[src/rtl/mmio_bus_arbiter.sv]
`default_nettype none
// ============================================================================
// mmio_bus_arbiter: two-master round-robin, single-outstanding mmio arbiter.
// Optional lock inputs with MMIO_ARB_LOCK_EN.                       Rev 1.0
// ============================================================================
module mmio_bus_arbiter #(
  parameter int RD_LATENCY = 1,
  parameter int ADDR_W     = 32,
  parameter int DATA_W     = 32
) (
  input  logic                clk,
  input  logic                rst,
  input  logic                m0_i_req,
  input  logic [ADDR_W-1:0]   m0_i_addr,
  input  logic [DATA_W/8-1:0] m0_i_wmask,
  input  logic [DATA_W-1:0]   m0_i_wdata,
  output logic                m0_o_gnt,
  output logic                m0_o_rvalid,
  output logic [DATA_W-1:0]   m0_o_rdata,
  input  logic                m1_i_req,
  input  logic [ADDR_W-1:0]   m1_i_addr,
  input  logic [DATA_W/8-1:0] m1_i_wmask,
  input  logic [DATA_W-1:0]   m1_i_wdata,
  output logic                m1_o_gnt,
  output logic                m1_o_rvalid,
  output logic [DATA_W-1:0]   m1_o_rdata,
`ifdef MMIO_ARB_LOCK_EN
  input  logic                m0_i_lock,
  input  logic                m1_i_lock,
`endif
  output logic [ADDR_W-1:0]   arb_o_mmio_addr,
  output logic [DATA_W/8-1:0] arb_o_mmio_wmask,
  output logic [DATA_W-1:0]   arb_o_mmio_wdata,
  input  logic [DATA_W-1:0]   arb_i_mmio_rdata,
  output logic                arb_o_busy
);

  localparam int               MASK_W  = DATA_W / 8;
  localparam int               CNT_W   = 4;
  localparam logic [CNT_W-1:0] CNT_LAT = CNT_W'(RD_LATENCY);
  localparam logic [CNT_W-1:0] CNT_ONE = CNT_W'(1);

  typedef enum logic [1:0] {
    ST_IDLE   = 2'd0,
    ST_ACCESS = 2'd1,
    ST_RESP   = 2'd2
  } state_t;

  state_t              state_q, state_d;
  logic                last_gnt_q, last_gnt_d;
  logic [CNT_W-1:0]    cnt_q, cnt_d;
  logic                resp_ph_q, resp_ph_d;
  logic [ADDR_W-1:0]   addr_q, addr_d;
  logic [MASK_W-1:0]   wmask_q, wmask_d;
  logic [DATA_W-1:0]   wdata_q, wdata_d;
  logic [DATA_W-1:0]   rsample_q, rsample_d;
  logic                gnt0_q, gnt0_d, gnt1_q, gnt1_d;
  logic                rvalid0_q, rvalid0_d, rvalid1_q, rvalid1_d;
  logic [DATA_W-1:0]   rdata0_q, rdata0_d, rdata1_q, rdata1_d;

  logic                win;
  logic                win_req;
  logic                lock_active;
  logic [MASK_W-1:0]   win_wmask;

`ifdef MMIO_ARB_LOCK_EN
  logic locked_q, locked_d;
  logic owner_lock;

  assign owner_lock  = last_gnt_q ? m1_i_lock : m0_i_lock;
  assign lock_active = locked_q & owner_lock;

  // Lock is sampled in the rvalid cycle of the owner's access.
  always_comb begin
    locked_d = locked_q;
    if (state_q == ST_RESP && resp_ph_q) locked_d = owner_lock;
  end

  always_ff @(posedge clk or negedge rst) begin
    if (!rst) locked_q <= 1'b0;
    else      locked_q <= locked_d;
  end
`else
  assign lock_active = 1'b0;
`endif

  always_comb begin
    win     = m1_i_req & ~m0_i_req;
    win_req = m0_i_req | m1_i_req;
    if (lock_active) begin
      win     = last_gnt_q;
      win_req = last_gnt_q ? m1_i_req : m0_i_req;
    end else if (m0_i_req && m1_i_req) begin
      win = ~last_gnt_q;
    end
  end

  assign win_wmask = win ? m1_i_wmask : m0_i_wmask;

  always_comb begin
    state_d    = state_q;
    last_gnt_d = last_gnt_q;
    cnt_d      = cnt_q;
    resp_ph_d  = resp_ph_q;
    addr_d     = addr_q;
    wmask_d    = wmask_q;
    wdata_d    = wdata_q;
    rsample_d  = rsample_q;
    gnt0_d     = 1'b0;
    gnt1_d     = 1'b0;
    rvalid0_d  = 1'b0;
    rvalid1_d  = 1'b0;
    rdata0_d   = '0;
    rdata1_d   = '0;
    case (state_q)
      ST_IDLE: begin
        if (win_req) begin
          state_d    = ST_ACCESS;
          last_gnt_d = win;
          addr_d     = win ? m1_i_addr  : m0_i_addr;
          wmask_d    = win_wmask;
          wdata_d    = win ? m1_i_wdata : m0_i_wdata;
          cnt_d      = (win_wmask != '0) ? CNT_ONE : CNT_LAT;
          gnt0_d     = ~win;
          gnt1_d     = win;
        end
      end
      ST_ACCESS: begin
        cnt_d = cnt_q - CNT_ONE;
        if (cnt_q == CNT_ONE) begin
          state_d   = ST_RESP;
          resp_ph_d = 1'b0;
          rsample_d = (wmask_q == '0) ? arb_i_mmio_rdata : '0;
          addr_d    = '0;
          wmask_d   = '0;
          wdata_d   = '0;
        end
      end
      ST_RESP: begin
        // First RESP cycle lets the bus settle; the registered rvalid lands in the second.
        if (!resp_ph_q) begin
          resp_ph_d = 1'b1;
          rvalid0_d = ~last_gnt_q;
          rvalid1_d = last_gnt_q;
          rdata0_d  = last_gnt_q ? '0 : rsample_q;
          rdata1_d  = last_gnt_q ? rsample_q : '0;
        end else begin
          state_d   = ST_IDLE;
          resp_ph_d = 1'b0;
        end
      end
      default: state_d = ST_IDLE;
    endcase
  end

  always_ff @(posedge clk or negedge rst) begin
    if (!rst) begin
      state_q    <= ST_IDLE;
      last_gnt_q <= 1'b1;
      cnt_q      <= '0;
      resp_ph_q  <= 1'b0;
      addr_q     <= '0;
      wmask_q    <= '0;
      wdata_q    <= '0;
      rsample_q  <= '0;
      gnt0_q     <= 1'b0;
      gnt1_q     <= 1'b0;
      rvalid0_q  <= 1'b0;
      rvalid1_q  <= 1'b0;
      rdata0_q   <= '0;
      rdata1_q   <= '0;
    end else begin
      state_q    <= state_d;
      last_gnt_q <= last_gnt_d;
      cnt_q      <= cnt_d;
      resp_ph_q  <= resp_ph_d;
      addr_q     <= addr_d;
      wmask_q    <= wmask_d;
      wdata_q    <= wdata_d;
      rsample_q  <= rsample_d;
      gnt0_q     <= gnt0_d;
      gnt1_q     <= gnt1_d;
      rvalid0_q  <= rvalid0_d;
      rvalid1_q  <= rvalid1_d;
      rdata0_q   <= rdata0_d;
      rdata1_q   <= rdata1_d;
    end
  end

  assign m0_o_gnt         = gnt0_q;
  assign m1_o_gnt         = gnt1_q;
  assign m0_o_rvalid      = rvalid0_q;
  assign m1_o_rvalid      = rvalid1_q;
  assign m0_o_rdata       = rdata0_q;
  assign m1_o_rdata       = rdata1_q;
  assign arb_o_mmio_addr  = addr_q;
  assign arb_o_mmio_wmask = wmask_q;
  assign arb_o_mmio_wdata = wdata_q;
  assign arb_o_busy       = (state_q != ST_IDLE);

endmodule
`default_nettype wire

[config.mk]
export PLATFORM = asap7
export DESIGN_NAME = mmio_bus_arbiter
export DESIGN_NICKNAME = d
export VERILOG_FILES = /design/src/rtl/mmio_bus_arbiter.sv
export SDC_FILE = /design/constraint.sdc
export NUM_CORES = 1
export LEC_CHECK = 0
export ABC_AREA = 0
export BUFFER_PORTS_ARGS = -buffer_cell BUFx4_ASAP7_75t_R
export CORE_MARGIN = 1.2
export CORE_UTILIZATION = 57
export CORNER = BC
export DETAILED_ROUTE_END_ITERATION = 8
export PLACE_DENSITY = 0.86
export RECOVER_POWER = 25
export SYNTH_ARGS = -nofsm -noshare
export SYNTH_HDL_FRONTEND = slang
export SYNTH_SLANG_ARGS = --single-unit
[constraint.sdc]
# times in ps, capacitances in fF
create_clock -name clk -period 270 [get_ports clk]
set_input_delay 0 -clock clk [delete_from_list [all_inputs] [get_ports clk]]
set_output_delay 0 -clock clk [all_outputs]
set_load 2 [all_outputs]
[asap7_excerpts/config.mk]
# From asap7/config.mk (excerpt)
# A value set with ?= is a default, which the design's own settings replace.
export DONT_USE_CELLS          = *x1p*_ASAP7* *xp*_ASAP7*
export DONT_USE_CELLS          += SDF* ICG*
export IO_PLACER_H             ?= M4
export IO_PLACER_V             ?= M5
export MIN_ROUTING_LAYER       ?= M2
export MIN_CLK_ROUTING_LAYER   ?= M4
export MAX_ROUTING_LAYER       ?= M7
[asap7_excerpts/tech.lef]
# From asap7/lef/asap7_tech_1x_201209.lef (excerpt)
LAYER M2
  TYPE ROUTING ;
  DIRECTION HORIZONTAL ;
  WIDTH 0.018 ;
  PITCH 0.045 0.036 ;
END M2
LAYER M3
  TYPE ROUTING ;
  DIRECTION VERTICAL ;
  PITCH 0.036 ;
  WIDTH 0.018 ;
END M3
LAYER M4
  TYPE ROUTING ;
  DIRECTION HORIZONTAL ;
  PITCH 0.048 ;
  WIDTH 0.024 ;
END M4
LAYER M5
  TYPE ROUTING ;
  DIRECTION VERTICAL ;
  PITCH 0.048 ;
  WIDTH 0.024 ;
END M5
LAYER M6
  TYPE ROUTING ;
  DIRECTION HORIZONTAL ;
  PITCH 0.064 ;
  WIDTH 0.032 ;
END M6
LAYER M7
  TYPE ROUTING ;
  DIRECTION VERTICAL ;
  PITCH 0.064 ;
  WIDTH 0.032 ;
  TYPE ROUTING ;
  DIRECTION VERTICAL ;
END M7
# From asap7/lef/asap7sc7p5t_28_R_1x_220121a.lef (excerpt)
SITE asap7sc7p5t
  CLASS CORE ;
  SIZE 0.054 BY 0.270 ;
END asap7sc7p5t
[asap7_excerpts/setRC.tcl]
# From asap7/setRC.tcl (excerpt)
# Resistance in kohm and capacitance in fF, per um of wire. Final timing uses extracted values instead.
set_layer_rc -layer M2 -resistance 4.62311E-02 -capacitance 1.84542E-01
set_layer_rc -layer M3 -resistance 3.63251E-02 -capacitance 1.53955E-01
set_layer_rc -layer M4 -resistance 2.03083E-02 -capacitance 1.89434E-01
set_layer_rc -layer M5 -resistance 1.93005E-02 -capacitance 1.71593E-01
set_layer_rc -layer M6 -resistance 1.18619E-02 -capacitance 1.76146E-01
set_layer_rc -layer M7 -resistance 1.25311E-02 -capacitance 1.47030E-01
set_wire_rc -signal -resistance 3.23151E-02 -capacitance 1.73323E-01
set_wire_rc -clock -resistance 5.13971E-02 -capacitance 1.44549E-01
[asap7_excerpts/cells.lib]
/* Parts of the Liberty data used for synthesis and timing (excerpt, values as in the source). It
   holds, for a selection of cell families, the type with the most instances after synthesis of run
   1. Some cells of the worst setup path after layout of run 1 are included. Some of that path's
   arcs have their delay table, in full. Of an arc's conditions, only those that set its delay on
   the path are kept. Further tables are examples, with their first few index points only. Units and
   nominal conditions, the same in each file, are given once. Everything else is left out. */
/* asap7/lib/NLDM/asap7sc7p5t_AO_RVT_FF_nldm_211120.lib.gz */
library (asap7sc7p5t_AO_RVT_FF_nldm_211120) {
  delay_model : table_lookup;
  capacitive_load_unit (1,ff);
  leakage_power_unit : "1pW";
  time_unit : "1ps";
  voltage_unit : "1V";
  nom_temperature : 0;
  nom_voltage : 0.77;
  operating_conditions (PVT_0P77V_0C) {
    process : 1;
    temperature : 0;
    voltage : 0.77;
  }
  cell (AO21x1_ASAP7_75t_R) {
    area : 0.08748;
    leakage_power () {
      value : 82.0151;
    }
    pin (Y) {
      direction : output;
      function : "(A1 * A2) + (B)";
    }
    pin (A1) {
      direction : input;
      capacitance : 0.620008;
    }
    pin (A2) {
      direction : input;
      capacitance : 0.634173;
    }
    pin (B) {
      direction : input;
      capacitance : 0.634463;
    }
  }
}
/* asap7/lib/NLDM/asap7sc7p5t_INVBUF_RVT_FF_nldm_220122.lib.gz */
library (asap7sc7p5t_INVBUF_RVT_FF_nldm_211120) {
  lu_table_template (delay_template_7x7_x1) {
    variable_1 : input_net_transition;
    variable_2 : total_output_net_capacitance;
  }
  cell (BUFx2_ASAP7_75t_R) {
    area : 0.0729;
    pin (Y) {
      direction : output;
      function : "A";
      timing () {
        related_pin : "A";
        timing_sense : positive_unate;
        timing_type : combinational;
        cell_fall (delay_template_7x7_x1) {
          index_1 ("5, 10, 20, 40, 80, 160, 320");
          index_2 ("1.44, 2.88, 5.76, 11.52, 23.04, 46.08, 92.16");
          values ( \
            "13.3951, 15.6055, 19.421, 26.363, 39.8217, 66.6058, 120.096", \
            "15.033, 17.2451, 21.0313, 27.9712, 41.4448, 68.2199, 121.71", \
            "18.1586, 20.3794, 24.1683, 31.066, 44.5322, 71.325, 124.821", \
            "22.9131, 25.2633, 29.1814, 36.1697, 49.6531, 76.4239, 129.922", \
            "29.5341, 32.0679, 36.0939, 43.2757, 56.7233, 83.4518, 136.725", \
            "38.7051, 41.5085, 45.8997, 53.2235, 66.7106, 93.3994, 146.873", \
            "51.8613, 55.0698, 59.9474, 67.7138, 81.4166, 108.192, 161.789" \
          );
        }
      }
    }
    pin (A) {
      direction : input;
      capacitance : 0.577042;
    }
  }
  cell (INVx1_ASAP7_75t_R) {
    area : 0.04374;
    leakage_power () {
      value : 32.6162;
    }
    pin (Y) {
      direction : output;
      function : "!A";
    }
    pin (A) {
      direction : input;
      capacitance : 0.683716;
    }
  }
  cell (INVx2_ASAP7_75t_R) {
    area : 0.05832;
    pin (Y) {
      direction : output;
      function : "!A";
      timing () {
        related_pin : "A";
        timing_sense : negative_unate;
        timing_type : combinational;
        cell_fall (delay_template_7x7_x1) {
          index_1 ("5, 10, 20, 40, 80, 160, 320");
          index_2 ("1.44, 2.88, 5.76, 11.52, 23.04, 46.08, 92.16");
          values ( \
            "4.47426, 6.20442, 9.5891, 16.3103, 29.6125, 56.3383, 109.688", \
            "5.5889, 7.70026, 11.1566, 17.8942, 31.1912, 57.9566, 111.218", \
            "7.02784, 9.84565, 14.151, 21.0103, 34.3626, 60.9401, 114.352", \
            "8.81972, 12.6278, 18.3764, 26.9845, 40.8532, 67.3162, 120.692", \
            "10.8972, 15.9492, 23.5895, 35.3561, 52.8341, 80.2448, 133.61", \
            "13.0908, 19.7824, 30.0078, 45.5245, 69.041, 104.484, 160.105", \
            "14.6247, 23.7224, 37.5652, 58.4144, 90.0868, 136.842, 207.862" \
          );
        }
      }
    }
    pin (A) {
      direction : input;
      capacitance : 1.32045;
    }
  }
}
/* asap7/lib/NLDM/asap7sc7p5t_OA_RVT_FF_nldm_211120.lib.gz */
library (asap7sc7p5t_OA_RVT_FF_nldm_211120) {
  lu_table_template (delay_template_7x7_x1) {
    variable_1 : input_net_transition;
    variable_2 : total_output_net_capacitance;
  }
  cell (OA211x2_ASAP7_75t_R) {
    area : 0.11664;
    leakage_power () {
      value : 109.87;
    }
    pin (Y) {
      direction : output;
      function : "(A1 * B * C) + (A2 * B * C)";
    }
    pin (A1) {
      direction : input;
      capacitance : 0.541166;
    }
    pin (A2) {
      direction : input;
      capacitance : 0.570419;
    }
    pin (B) {
      direction : input;
      capacitance : 0.437017;
    }
    pin (C) {
      direction : input;
      capacitance : 0.447261;
    }
  }
  cell (OA21x2_ASAP7_75t_R) {
    area : 0.10206;
    pin (Y) {
      direction : output;
      function : "(A1 * B) + (A2 * B)";
      timing () {
        related_pin : "B";
        timing_sense : positive_unate;
        timing_type : combinational;
        when : "(A1 * A2)";
        cell_fall (delay_template_7x7_x1) {
          index_1 ("5, 10, 20, 40, 80, 160, 320");
          index_2 ("1.44, 2.88, 5.76, 11.52, 23.04, 46.08, 92.16");
          values ( \
            "12.4677, 14.5516, 18.2006, 25.0519, 38.4863, 65.2578, 118.72", \
            "14.1352, 16.1933, 19.8461, 26.6951, 40.1495, 66.942, 120.383", \
            "17.1927, 19.2881, 22.9558, 29.818, 43.2566, 70.0209, 123.483", \
            "21.7549, 23.9414, 27.7033, 34.6294, 48.0322, 74.7743, 128.237", \
            "28.1035, 30.4625, 34.3515, 41.3422, 54.7656, 81.5446, 135.04", \
            "36.816, 39.4501, 43.5654, 50.6303, 64.0401, 90.7739, 144.264", \
            "49.3379, 52.345, 56.8778, 64.3144, 77.808, 104.664, 157.966" \
          );
        }
      }
    }
    pin (A1) {
      direction : input;
      capacitance : 0.618357;
    }
    pin (A2) {
      direction : input;
      capacitance : 0.64849;
    }
    pin (B) {
      direction : input;
      capacitance : 0.636321;
    }
  }
}
/* asap7/lib/NLDM/asap7sc7p5t_SIMPLE_RVT_FF_nldm_211120.lib.gz */
library (asap7sc7p5t_SIMPLE_RVT_FF_nldm_250407) {
  cell (NOR2x1_ASAP7_75t_R) {
    area : 0.08748;
    cell_leakage_power : 45.8729;
    leakage_power () {
      value : 45.8729;
    }
    pin (Y) {
      direction : output;
      function : "(!A * !B)";
    }
    pin (A) {
      direction : input;
      capacitance : 1.08944;
    }
    pin (B) {
      direction : input;
      capacitance : 1.10419;
    }
  }
}
/* asap7/lib/NLDM/asap7sc7p5t_SEQ_RVT_FF_nldm_220123.lib */
library (asap7sc7p5t_SEQ_RVT_FF_nldm_220123) {
  power_lut_template (passive_power_template_7x1) {
    variable_1 : input_transition_time;
  }
  cell (DFFASRHQNx1_ASAP7_75t_R) {
    area : 0.37908;
    leakage_power () {
      value : 190.671;
    }
    pin (QN) {
      direction : output;
      function : "IQN";
    }
    pin (CLK) {
      direction : input;
      capacitance : 0.503152;
      internal_power () {
        when : "(!D * !RESETN * !SETN * !QN)";
        rise_power (passive_power_template_7x1) {
          index_1 ("5, 10");
          values ( \
            "0.3345, 0.32966" \
          );
        }
      }
    }
    pin (D) {
      direction : input;
      capacitance : 0.623429;
    }
    pin (RESETN) {
      direction : input;
      capacitance : 0.802909;
    }
    pin (SETN) {
      direction : input;
      capacitance : 1.16446;
    }
    ff (IQN,IQNN) {
      clear : "!SETN";
      clocked_on : "CLK";
      next_state : "!D";
      preset : "!RESETN";
    }
  }
}
The excerpt's cells in the synthesized netlist of run 1
Instances and area
  DFFASRHQNx1: count 176, total area 66.718 um^2
  INVx1: count 175, total area 7.654 um^2
  AO21x1: count 103, total area 9.010 um^2
  NOR2x1: count 70, total area 6.124 um^2
  OA211x2: count 69, total area 8.048 um^2
  BUFx2: count 53, total area 3.864 um^2
  OA21x2: count 32, total area 3.266 um^2
  INVx2: count 2, total area 0.117 um^2
  types not in the excerpt (18): count 179, total area 19.508 um^2
  all cells: count 859, total area 124.309 um^2

Worst setup path after layout of run 1, arc by arc
With extracted wires. A load is pins plus wire; the timer also models wire resistance, so a delay can differ from the table's value at that load.
Start of the path
  kind: reg2reg
  launch clock arrival: 62.9 ps
Arc by arc
  DFFASRHQNx1: arc CLK->QN, edge in and out rise->rise, input wire delay 0.0 ps, input slew 14.0 ps, output load 5.59 fF, arc delay 57.9 ps
  INVx2: arc A->Y, edge in and out rise->fall, input wire delay 0.3 ps, input slew 43.8 ps, output load 3.32 fF, arc delay 13.7 ps
  OR5x2: arc C->Y, edge in and out fall->fall, input wire delay 0.1 ps, input slew 17.9 ps, output load 12.92 fF, arc delay 57.9 ps
  BUFx3: arc A->Y, edge in and out fall->fall, input wire delay 0.7 ps, input slew 47.4 ps, output load 22.66 fF, arc delay 38.3 ps
  AO21x1: arc B->Y, edge in and out fall->fall, input wire delay 4.3 ps, input slew 47.1 ps, output load 0.81 fF, arc delay 22.5 ps
  BUFx2: arc A->Y, edge in and out fall->fall, input wire delay 0.1 ps, input slew 8.8 ps, output load 0.97 fF, arc delay 13.9 ps
  OA21x2: arc B->Y, edge in and out fall->fall, input wire delay 0.1 ps, input slew 5.8 ps, output load 0.78 fF, arc delay 11.8 ps
  BUFx2: arc A->Y, edge in and out fall->fall, input wire delay 0.1 ps, input slew 8.8 ps, output load 0.78 fF, arc delay 13.6 ps
At the end point
  arrival time: 298.2 ps
  required time: 329.0 ps
  setup slack: 30.8 ps

==> metrics.cfg, run 1 <==
[critical_path]
endpoint_kind=register
critPathMaxFanout=27
crit_top_cell=BUFx2
required_ps=329
path_cells=INVx2, OR5x2, BUFx3, AO21x1, BUFx2, OA21x2, BUFx2
cp-start-kind=register
crit_type=reg -> reg
cp.arrival_ps=298
slowest_delay_ps=58
critical-path-slowest-cell=OR5x2

[timing]
fmax_mhz=4180
relSlewSlack=0.196
rsz0062_at_grt=no
setup_ws_ps=30.8
tightestPinTransition_ps=257
final-hold-violation-count=0
skew_ps=4.59
finalSetupViolCount=0
min_period_over_period=0.886
slew_viol_final=0
setup_tns_ps=0
fin_crit_ps=239

[place]
pre_cts_ws_ps=61.0
dpl.cell_count=1391
place_hpwl_um=2140
globalplace.congestion=0.553
port_buffers=308

[synthesis]
synthCells=859
yosysSeqAreaShare=0.537
postSynthAreaPerCell_sq_um=0.145
netlist_area_sq_um=124
yosys_warnings=1
synthDistinctLibCells=26
ys_seq_elements=176

[layout]
areaGrowthSynthToFinish_pct=56.0
mostFrequentLayoutCell=BUFx2
instances_no_fill=1760
antenna_cells=0
register_area_sq_um=66.7
multi_input_area_sq_um=43.7
fillCellCount=613
nets=1811
drive_gt1_frac=0.488
layout_common_cells=BUFx2 (339), BUFx4 (309), DFFASRHQNx1 (176), TIEHIx1 (176), INVx1 (175)

[run_status]
status=completed

[global_routing]
grt_pass1_vias=10800
grt_pass1_wl_um=5530
gr-total-overflow=0
grt_max_degree=72
grt_usage=0.144

[run]
cap_violations=0

[clock_network]
cts.sinks=176
post-cts-setup-buffer-count=0
path_clk_slew_ps=15
cts_made_buffers=17
cts_resized=0
cts_buffer_depth=2
clkLatencyLatePin_ps=64
cts_tree=done
cts-root-buf=BUFx4
htreeDepth=4

[power]
pwr-share-clk=0.181
p_switching_mw=1.91
pwr-share-comb=0.514
p_per_area_mw_per_mm2=25500
p_sw_frac=0.386
ir_worst_vdd_v=0.0105
total_power_mw=4.94
cellLeakagePower_nw=93.3
p_int_mw=3.04
power_frac_seq=0.305

[detailed_routing]
wl_um=3870
wire_per_inst_um=2.20
ant_nets=0
drt_pass1_iterations=4
vias_per_cell=6.70
drc=0
vias=11800
drtIter0Drc=360

[hold_path]
hold_path.class=in -> reg

[die]
core.rowCount=54
core_sq_um=214
start_util=0.580
die_h_um=17.2
die_area_sq_um=295
ioPinCount=309
die_x_um=17.2

-- power groups by stage --
| stage | clock network, mW | logic (mW) | registers, mW |
|---|---|---|---|
| final | 0.892 | 2.54 | 1.51 |
| after global routing | 0.919 | 2.63 | 1.52 |
| after CTS | 0.890 | 2.44 | 1.49 |
| after detailed placement | 0 | 2.16 | 1.51 |
| after global placement | 0 | 2.13 | 1.51 |
| after floorplan | 0 | 1.62 | 1.49 |
-- worst paths after layout --
check	from	endpoint	slack [ps]	depth (start not counted)
max in group asynchronous	rst	rsample_q[3]	161	6
worst min-delay path	arb_i_mmio_rdata[23]	rsample_q[23]	0.5	6
min in group asynchronous	rst	arb_o_mmio_addr[19]	10	5
worst min register to register	rsample_q[22]	m0_o_rdata[22]	43	2
worst max register to register	state_q[1]	rsample_q[26]	31	7
worst max-delay path	state_q[1]	rsample_q[26]	31	7
-- metrics by stage --
step / utilization / hold WS [ps] / instance area [sq um]
final: 0.905 / 0.548 / 194
after global routing: 0.905 / 0.356 / 194
after CTS: 0.889 / -31.3 / 190
after detailed placement: 0.758 / 14.5 / 162
after global placement: 0.758 / 14.3 / 162
after floorplan: - / -25.8 / 132
-- sequential cells by signal (all words and copies together) (netlist names) --
| register | cells |
|---|---|
| m0_o_gnt | 1 |
| m0_o_rvalid | 1 |
| cnt_q | 4 |
| m0_o_rdata | 32 |
| arb_o_mmio_addr | 32 |
| m1_o_gnt | 1 |
| arb_o_mmio_wmask | 4 |
| rsample_q | 32 |
| arb_o_mmio_wdata | 32 |
| resp_ph_q | 1 |
| m1_o_rvalid | 1 |
| m1_o_rdata | 32 |
| state_q | 2 |
| last_gnt_q | 1 |
-- cell type report --
cell class                      instances  area share
Tap cell                              108      0.0162
Clock inverter                         14      0.0177
Sequential cell                       176       0.344
Timing Repair Buffer                  661       0.298
Tie cell                              176      0.0397
Inverter                              177      0.0401
Multi-Input combinational cell        430       0.225
Clock buffer                           18      0.0186
-- metal layers --
metal,part of all wire,wire length (um),GRT usage
M2,0.28,1070,0.298
M3,0.51,1970,0.296
M4,0.16,623,0.0679
M5,0.051,198,0.0491
M6,0,0,0
M7,0,0,0
-- worst max-delay path, delay by kind of cell, from the launching register on --
family | cells | cell delay [ps]
DFF | 1 | 58
and+or+nand+nor | 1 | 58
AOI/OAI and AO/OA | 2 | 34
buffers and inverters | 4 | 80
-- cells in the mapped netlist, drive strengths merged --
library cell  number  area (sq um)
OR2                2         0.175
TIEHI              1        0.0437
NOR2              70          6.12
AO22              68          8.97
NAND2              4         0.350
OR4                1         0.102
OAI21              1         0.117
AND4               2         0.204
OR5                1         0.117
AND3              65          5.69
AOI21              5         0.583
BUF               75          6.08
OA21              32          3.27
XNOR2              1         0.160
AO21             103          9.01
OA211             69          8.05
AND2               2         0.175
OAI22              1         0.146
INV              177          7.77
OR3                2         0.175
DFFASRHQN        176          66.7
AND5               1         0.292
-- logic make-up (layout without fill, tap and decap cells) --
group / Yosys count / in the layout / share of synthesized area
compound gates: 279 / 279 / 0.242
buf+inv: 252 / 870 / 0.111
simple gates: 150 / 150 / 0.108
flops: 176 / 176 / 0.537
xor+xnor: 1 / 1 / 0.00129
other cells: 1 / 176 / 0.000352
-- what timing repair did --
| item | in CTS | in global routing |
|---|---|---|
| endpoints found under the hold margin | 145 | 25 |
| endpoints found under the setup margin | 0 | 0 |
| hold buffers | 286 | 51 |
Power figures use the tool's default switching activity.
==> run 2: changes to the inputs <==
ABC_AREA = 1   (was 0)
CORE_ASPECT_RATIO = 0.6   (was unset)
CORE_UTILIZATION = 58   (was 57)
==> run 2 against run 1 <==
  * Core utilization is 5.8 points higher
  * Area after synthesis is 13% higher
  * Via count is 28% higher
  * Design area is 18% higher
  * Combinational power is 28% higher
  * Maximum frequency is 11% lower
  * Critical path depth stayed put
==> metrics.cfg, run 2 <==
[timing]
min_period_over_period=0.997
fin_crit_ps=269
relSlewSlack=0.293
hold_slack_ps=3.31
finalSetupViolCount=0
skew_ps=6.30
setup_ws_ps=0.788
rsz0062_at_grt=no
setup_tns_ps=0
final-hold-violation-count=0
fmax_mhz=3710
tightestPinTransition_ps=226
slew_viol_final=0

[clock_network]
cts_tree=done
cts.sinks=176
clkLatencyLatePin_ps=67
path_clk_slew_ps=18
cts_made_buffers=17
cts_resized=0
cts_buffer_depth=2
cts-root-buf=BUFx4
htreeDepth=4

[layout]
areaGrowthSynthToFinish_pct=63.2
drive_gt1_frac=0.470
antenna_cells=0
nets=2313
mostFrequentLayoutCell=BUFx2
layout_common_cells=BUFx2 (588), NAND2x1 (324), BUFx4 (309), INVx1 (281)
fillCellCount=398
final_util=0.963

[critical_path]
crit_top_cell=BUFx2
cp-start-kind=register
slowest_delay_ps=62
critPathMaxFanout=50
cp.arrival_ps=329
endpoint_kind=register
crit_type=reg -> reg
critical-path-slowest-cell=DFFASRHQNx1
rr_startpoint=state_q[0]
setup.worst_path.end=arb_o_mmio_wdata[30]
path_cells=NAND2x2, NOR2x2, BUFx6f, NAND3x1, BUFx2, NAND2x1, BUFx2
r2r-end=arb_o_mmio_wdata[30]
required_ps=330
startpoint=state_q[0]
rrSetupSlack_ps=0.8
r2r_cells=7

[power]
ir_worst_vdd_v=0.0110
total_power_mw=5.42
p_per_area_mw_per_mm2=23700
cellLeakagePower_nw=126

[die]
core.rowCount=44
core_sq_um=237
die_h_um=14.4
die_area_sq_um=324
die_x_um=22.5
start_util=0.590
ioPinCount=309

[place]
globalplace.congestion=0.552
port_buffers=308
place_hpwl_um=2400
pre_cts_ws_ps=54.8

[detailed_routing]
ant_nets=0
drtIter0Drc=493
vias_per_cell=6.73
vias=15100
wl_um=5930
drt_pass1_iterations=4
drc=0
wire_per_inst_um=2.65

[global_routing]
gr-total-overflow=0
grt_max_degree=66
grt_pass1_wl_um=6360
grt_pass1_vias=12000
grt_usage=0.155

[synthesis]
yosysMostFrequentCell=NAND2x1
yosysSeqAreaShare=0.476
synthDistinctLibCells=21
synth_top_cells_by_area=DFFASRHQNx1 (48%), NAND2x1 (20%), INVx1 (8.8%), NAND3x1 (7.8%), NOR2x1 (4.4%)
yosys_warnings=1
ys_async_sr_fraction=1.00
synthCells=1080
netlist_area_sq_um=140
ys_seq_elements=176
postSynthAreaPerCell_sq_um=0.130
ys.flop_type=DFFASRHQNx1
ys_top_cells_by_count=NAND2x1 (324), INVx1 (281), DFFASRHQNx1 (176)
synth_top_area_share=0.476
yosysTopAreaCell=DFFASRHQNx1

[hold_path]
hold_path.class=in -> reg

[run]
cap_violations=0

[run_status]
status=completed

[run 2: repair_timing]
item | 4_1_cts | 5_1_grt
setup buffers | 0 | 0
hold endpoints to repair | 217 | 75
hold buffers | 338 | 244
[run 2: cells by family (layout without fill, tap and decap cells)]
logic type / Yosys count / count (layout) / share of synthesized area
and+or+nand+nor: 523 / 523 / 0.371
buffers and inverters: 332 / 1231 / 0.119
DFF: 176 / 176 / 0.476
AOI/OAI and AO/OA: 46 / 46 / 0.0310
xor gates and xnor gates: 2 / 2 / 0.00229
other: 1 / 176 / 0.000312
[run 2: how the worst min path moves through the flow]
| stage | startpoint | end | slack (ps) | cells past startpoint |
|---|---|---|---|---|
| 2_1_floorplan | rst | last_gnt_q | -26 | 0 |
| 3_3_place_gp | rst | m0_o_rdata[9] | 14 | 1 |
| 3_5_place_dp | rst | m0_o_rdata[9] | 16 | 1 |
| 4_1_cts | m1_i_addr[25] | arb_o_mmio_addr[25] | -34 | 5 |
| 5_1_grt | arb_i_mmio_rdata[7] | rsample_q[7] | -0.5 | 7 |
| 6_report | arb_i_mmio_rdata[7] | rsample_q[7] | 3 | 7 |
[run 2: metrics by stage]
step,instance area [sq um],cells
6_report,229,2242
5_1_grt,229,2242
4_1_cts,211,1998
3_5_place_dp,180,1628
3_3_place_gp,180,1628
2_1_floorplan,148,1255
[run 2: layout make-up]
cell class / count / area [sq um] / area share
sequential: 176 / 66.7 / 0.292
multi-input combinational: 571 / 56.7 / 0.248
tie: 176 / 7.70 / 0.0337
clock inverter: 12 / 2.25 / 0.00982
tap: 88 / 2.57 / 0.0112
inverter: 283 / 12.4 / 0.0543
clock buffer: 20 / 3.69 / 0.0161
timing repair buffer: 916 / 76.5 / 0.335
[run 2: worst max-delay path, delay by kind of cell, from the launching register on]
| family | cells | cell delay (ps) |
|---|---|---|
| flip-flops | 1 | 62 |
| AND/OR/NAND/NOR | 4 | 88 |
| buffers and inverters | 3 | 60 |
[run 2: per-layer routing]
layer,track usage,wire length [um],vias up
M1,-,-,4981
M2,0.305,1430,7685
M3,0.333,3060,2056
M4,0.0727,1040,361
M5,0.0487,409,4
M6,0,0,4
M7,0,4,-
[run 2: report_power, final]
part           switching [mW]  leakage [nW]  internal (mW)  total, mW
clock network           0.438          4.39          0.410      0.848
logic                    1.76           103           1.49       3.25
registers               0.185          18.7           1.15       1.33
total                    2.38           126           3.04       5.42
==> run 3: changes to the inputs <==
CORE_ASPECT_RATIO = 0.7   (was 0.6)
SETUP_SLACK_MARGIN = 40.0   (was unset)
==> run 3 against run 2 <==
  * Clock-buffer cell count shrank 2
  * Sequential power is essentially flat
  * First-iteration DRC count shrank 32%
  * Largest cell class unchanged
  * Maximum frequency grew 4.7%
  * Critical path depth is the same
  * Die area shrank 0.39%
  * Power shrank 2.8%
==> metrics.cfg, run 3 (synthesis results as in run 2) <==
[critical_path]
required_ps=330
cp-start-kind=register
crit_type=reg -> reg
endpoint_kind=register
critPathMaxFanout=39
cp.arrival_ps=317

[layout]
antenna_cells=0
layout_common_cells=BUFx2 (577), NAND2x1 (321), BUFx4 (310), INVx1 (280)
nets=2321
drive_gt1_frac=0.474
multi_input_area_sq_um=56.9
areaGrowthSynthToFinish_pct=64.8
mostFrequentLayoutCell=BUFx2
fillCellCount=202
fin_area_sq_um=231
register_area_sq_um=66.7

[die]
die_x_um=21.0
die_area_sq_um=323
start_util=0.596
die_h_um=15.4
ioPinCount=309
core.rowCount=47
core_sq_um=235

[timing]
setup_ws_ps=12.8
fmax_mhz=3890
finalSetupViolCount=0
slew_viol_final=0
skew_ps=5.85
tightestPinTransition_ps=282
fin_crit_ps=257
relSlewSlack=0.117
min_period_over_period=0.953
rsz0062_at_grt=no
final-hold-violation-count=0
setup_tns_ps=0

[place]
port_buffers=308
pre_cts_ws_ps=60.1
post_dp_cell_area_sq_um=181
place_hpwl_um=2350
globalplace.congestion=0.564

[global_routing]
grt_usage=0.147
gr-total-overflow=0
top_usage_layer=M3
grt_pass1_vias=11600
grt_pass1_wl_um=6010
use_m2=0.303
grtUsagem4=0.0581
use_m3=0.310
grt_max_degree=68

[power]
total_power_mw=5.27
cellLeakagePower_nw=126
ir_worst_vdd_v=0.0110
p_per_area_mw_per_mm2=22800

[clock_network]
cts_buffer_depth=2
htreeDepth=4
cts.sinks=176
cts-root-buf=BUFx4
cts_tree=done
clkLatencyLatePin_ps=67
cts_made_buffers=17
path_clk_slew_ps=17

[detailed_routing]
vias=15100
vias_per_cell=6.69
drt_pass1_iterations=6
drtIter0Drc=334
wl_um=5940
wire_per_inst_um=2.63
ant_nets=0
drc=0

[run_status]
status=completed

[run]
cap_violations=0

[hold_path]
hold_path.class=in -> reg

[run 3: cell count changes in the layout (fill, tap and decap cells not counted), moves of 3 or more]
cell	previous run	this run
BUFx3	14	32
BUFx2	588	577
CKINVDCx6p67	1	5
BUFx6f	8	5
INVx3	3	0
NAND2x1	324	321
NAND2x2	21	24
[run 3: worst max-delay path: stages, from the launching register on]
cell and delay (ps):
DFFASRHQNx1 56, NAND2x2 18, NOR2x2 28, BUFx8 39, NAND3x1 42, BUFx2 25
NAND2x1 7, BUFx2 14
[run 3: cell type report]
class / count / share of cell area
multi-input combinational: 571 / 0.246
inverter: 283 / 0.0538
clock inverter: 14 / 0.0152
clock buffer: 18 / 0.0149
tap: 94 / 0.0119
tie: 176 / 0.0333
sequential: 176 / 0.289
timing repair buffer: 924 / 0.336
[run 3: final timing paths]
path	startpoint	endpoint	slack, ps	cells past startpoint
max	state_q[0]	arb_o_mmio_addr[2]	13	7
max reg2reg	state_q[0]	arb_o_mmio_addr[2]	13	7
min reg2reg	rsample_q[30]	m1_o_rdata[30]	43	1
min	m1_i_addr[19]	arb_o_mmio_addr[19]	1	8
max in group asynchronous	rst	last_gnt_q	127	5
min in group asynchronous	rst	m0_o_rdata[4]	9	5
[run 3: what timing repair did]
action	CTS	global route
resized for setup	0	8
setup buffers	0	11
endpoints found under the hold margin	173	75
hold buffers	339	234
endpoints found under the setup margin	0	32
[run 3: power by group]
part           switching, mW  internal (mW)  total (mW)  leakage (nW)
clock                  0.472          0.405       0.877          4.65
sequential             0.182           1.14        1.33          18.7
combinational           1.71           1.35        3.07           103
total                   2.37           2.90        5.27           126
[run 3: stage by stage]
stage / hold slack [ps] / std cells / utilization
2_1_floorplan: -25.8 / 1255 / -
3_3_place_gp: 28.5 / 1639 / 0.770
3_5_place_dp: 27.0 / 1639 / 0.770
4_1_cts: -33.5 / 2010 / 0.905
5_1_grt: 1.82 / 2256 / 0.982
6_report: 1.31 / 2256 / 0.982
[run 3: routing by layer]
metal	routed length [um]	part of all wire
M7	10	0.0017
M6	10	0.0017
M5	461	0.078
M4	953	0.16
M3	3100	0.52
M2	1400	0.24
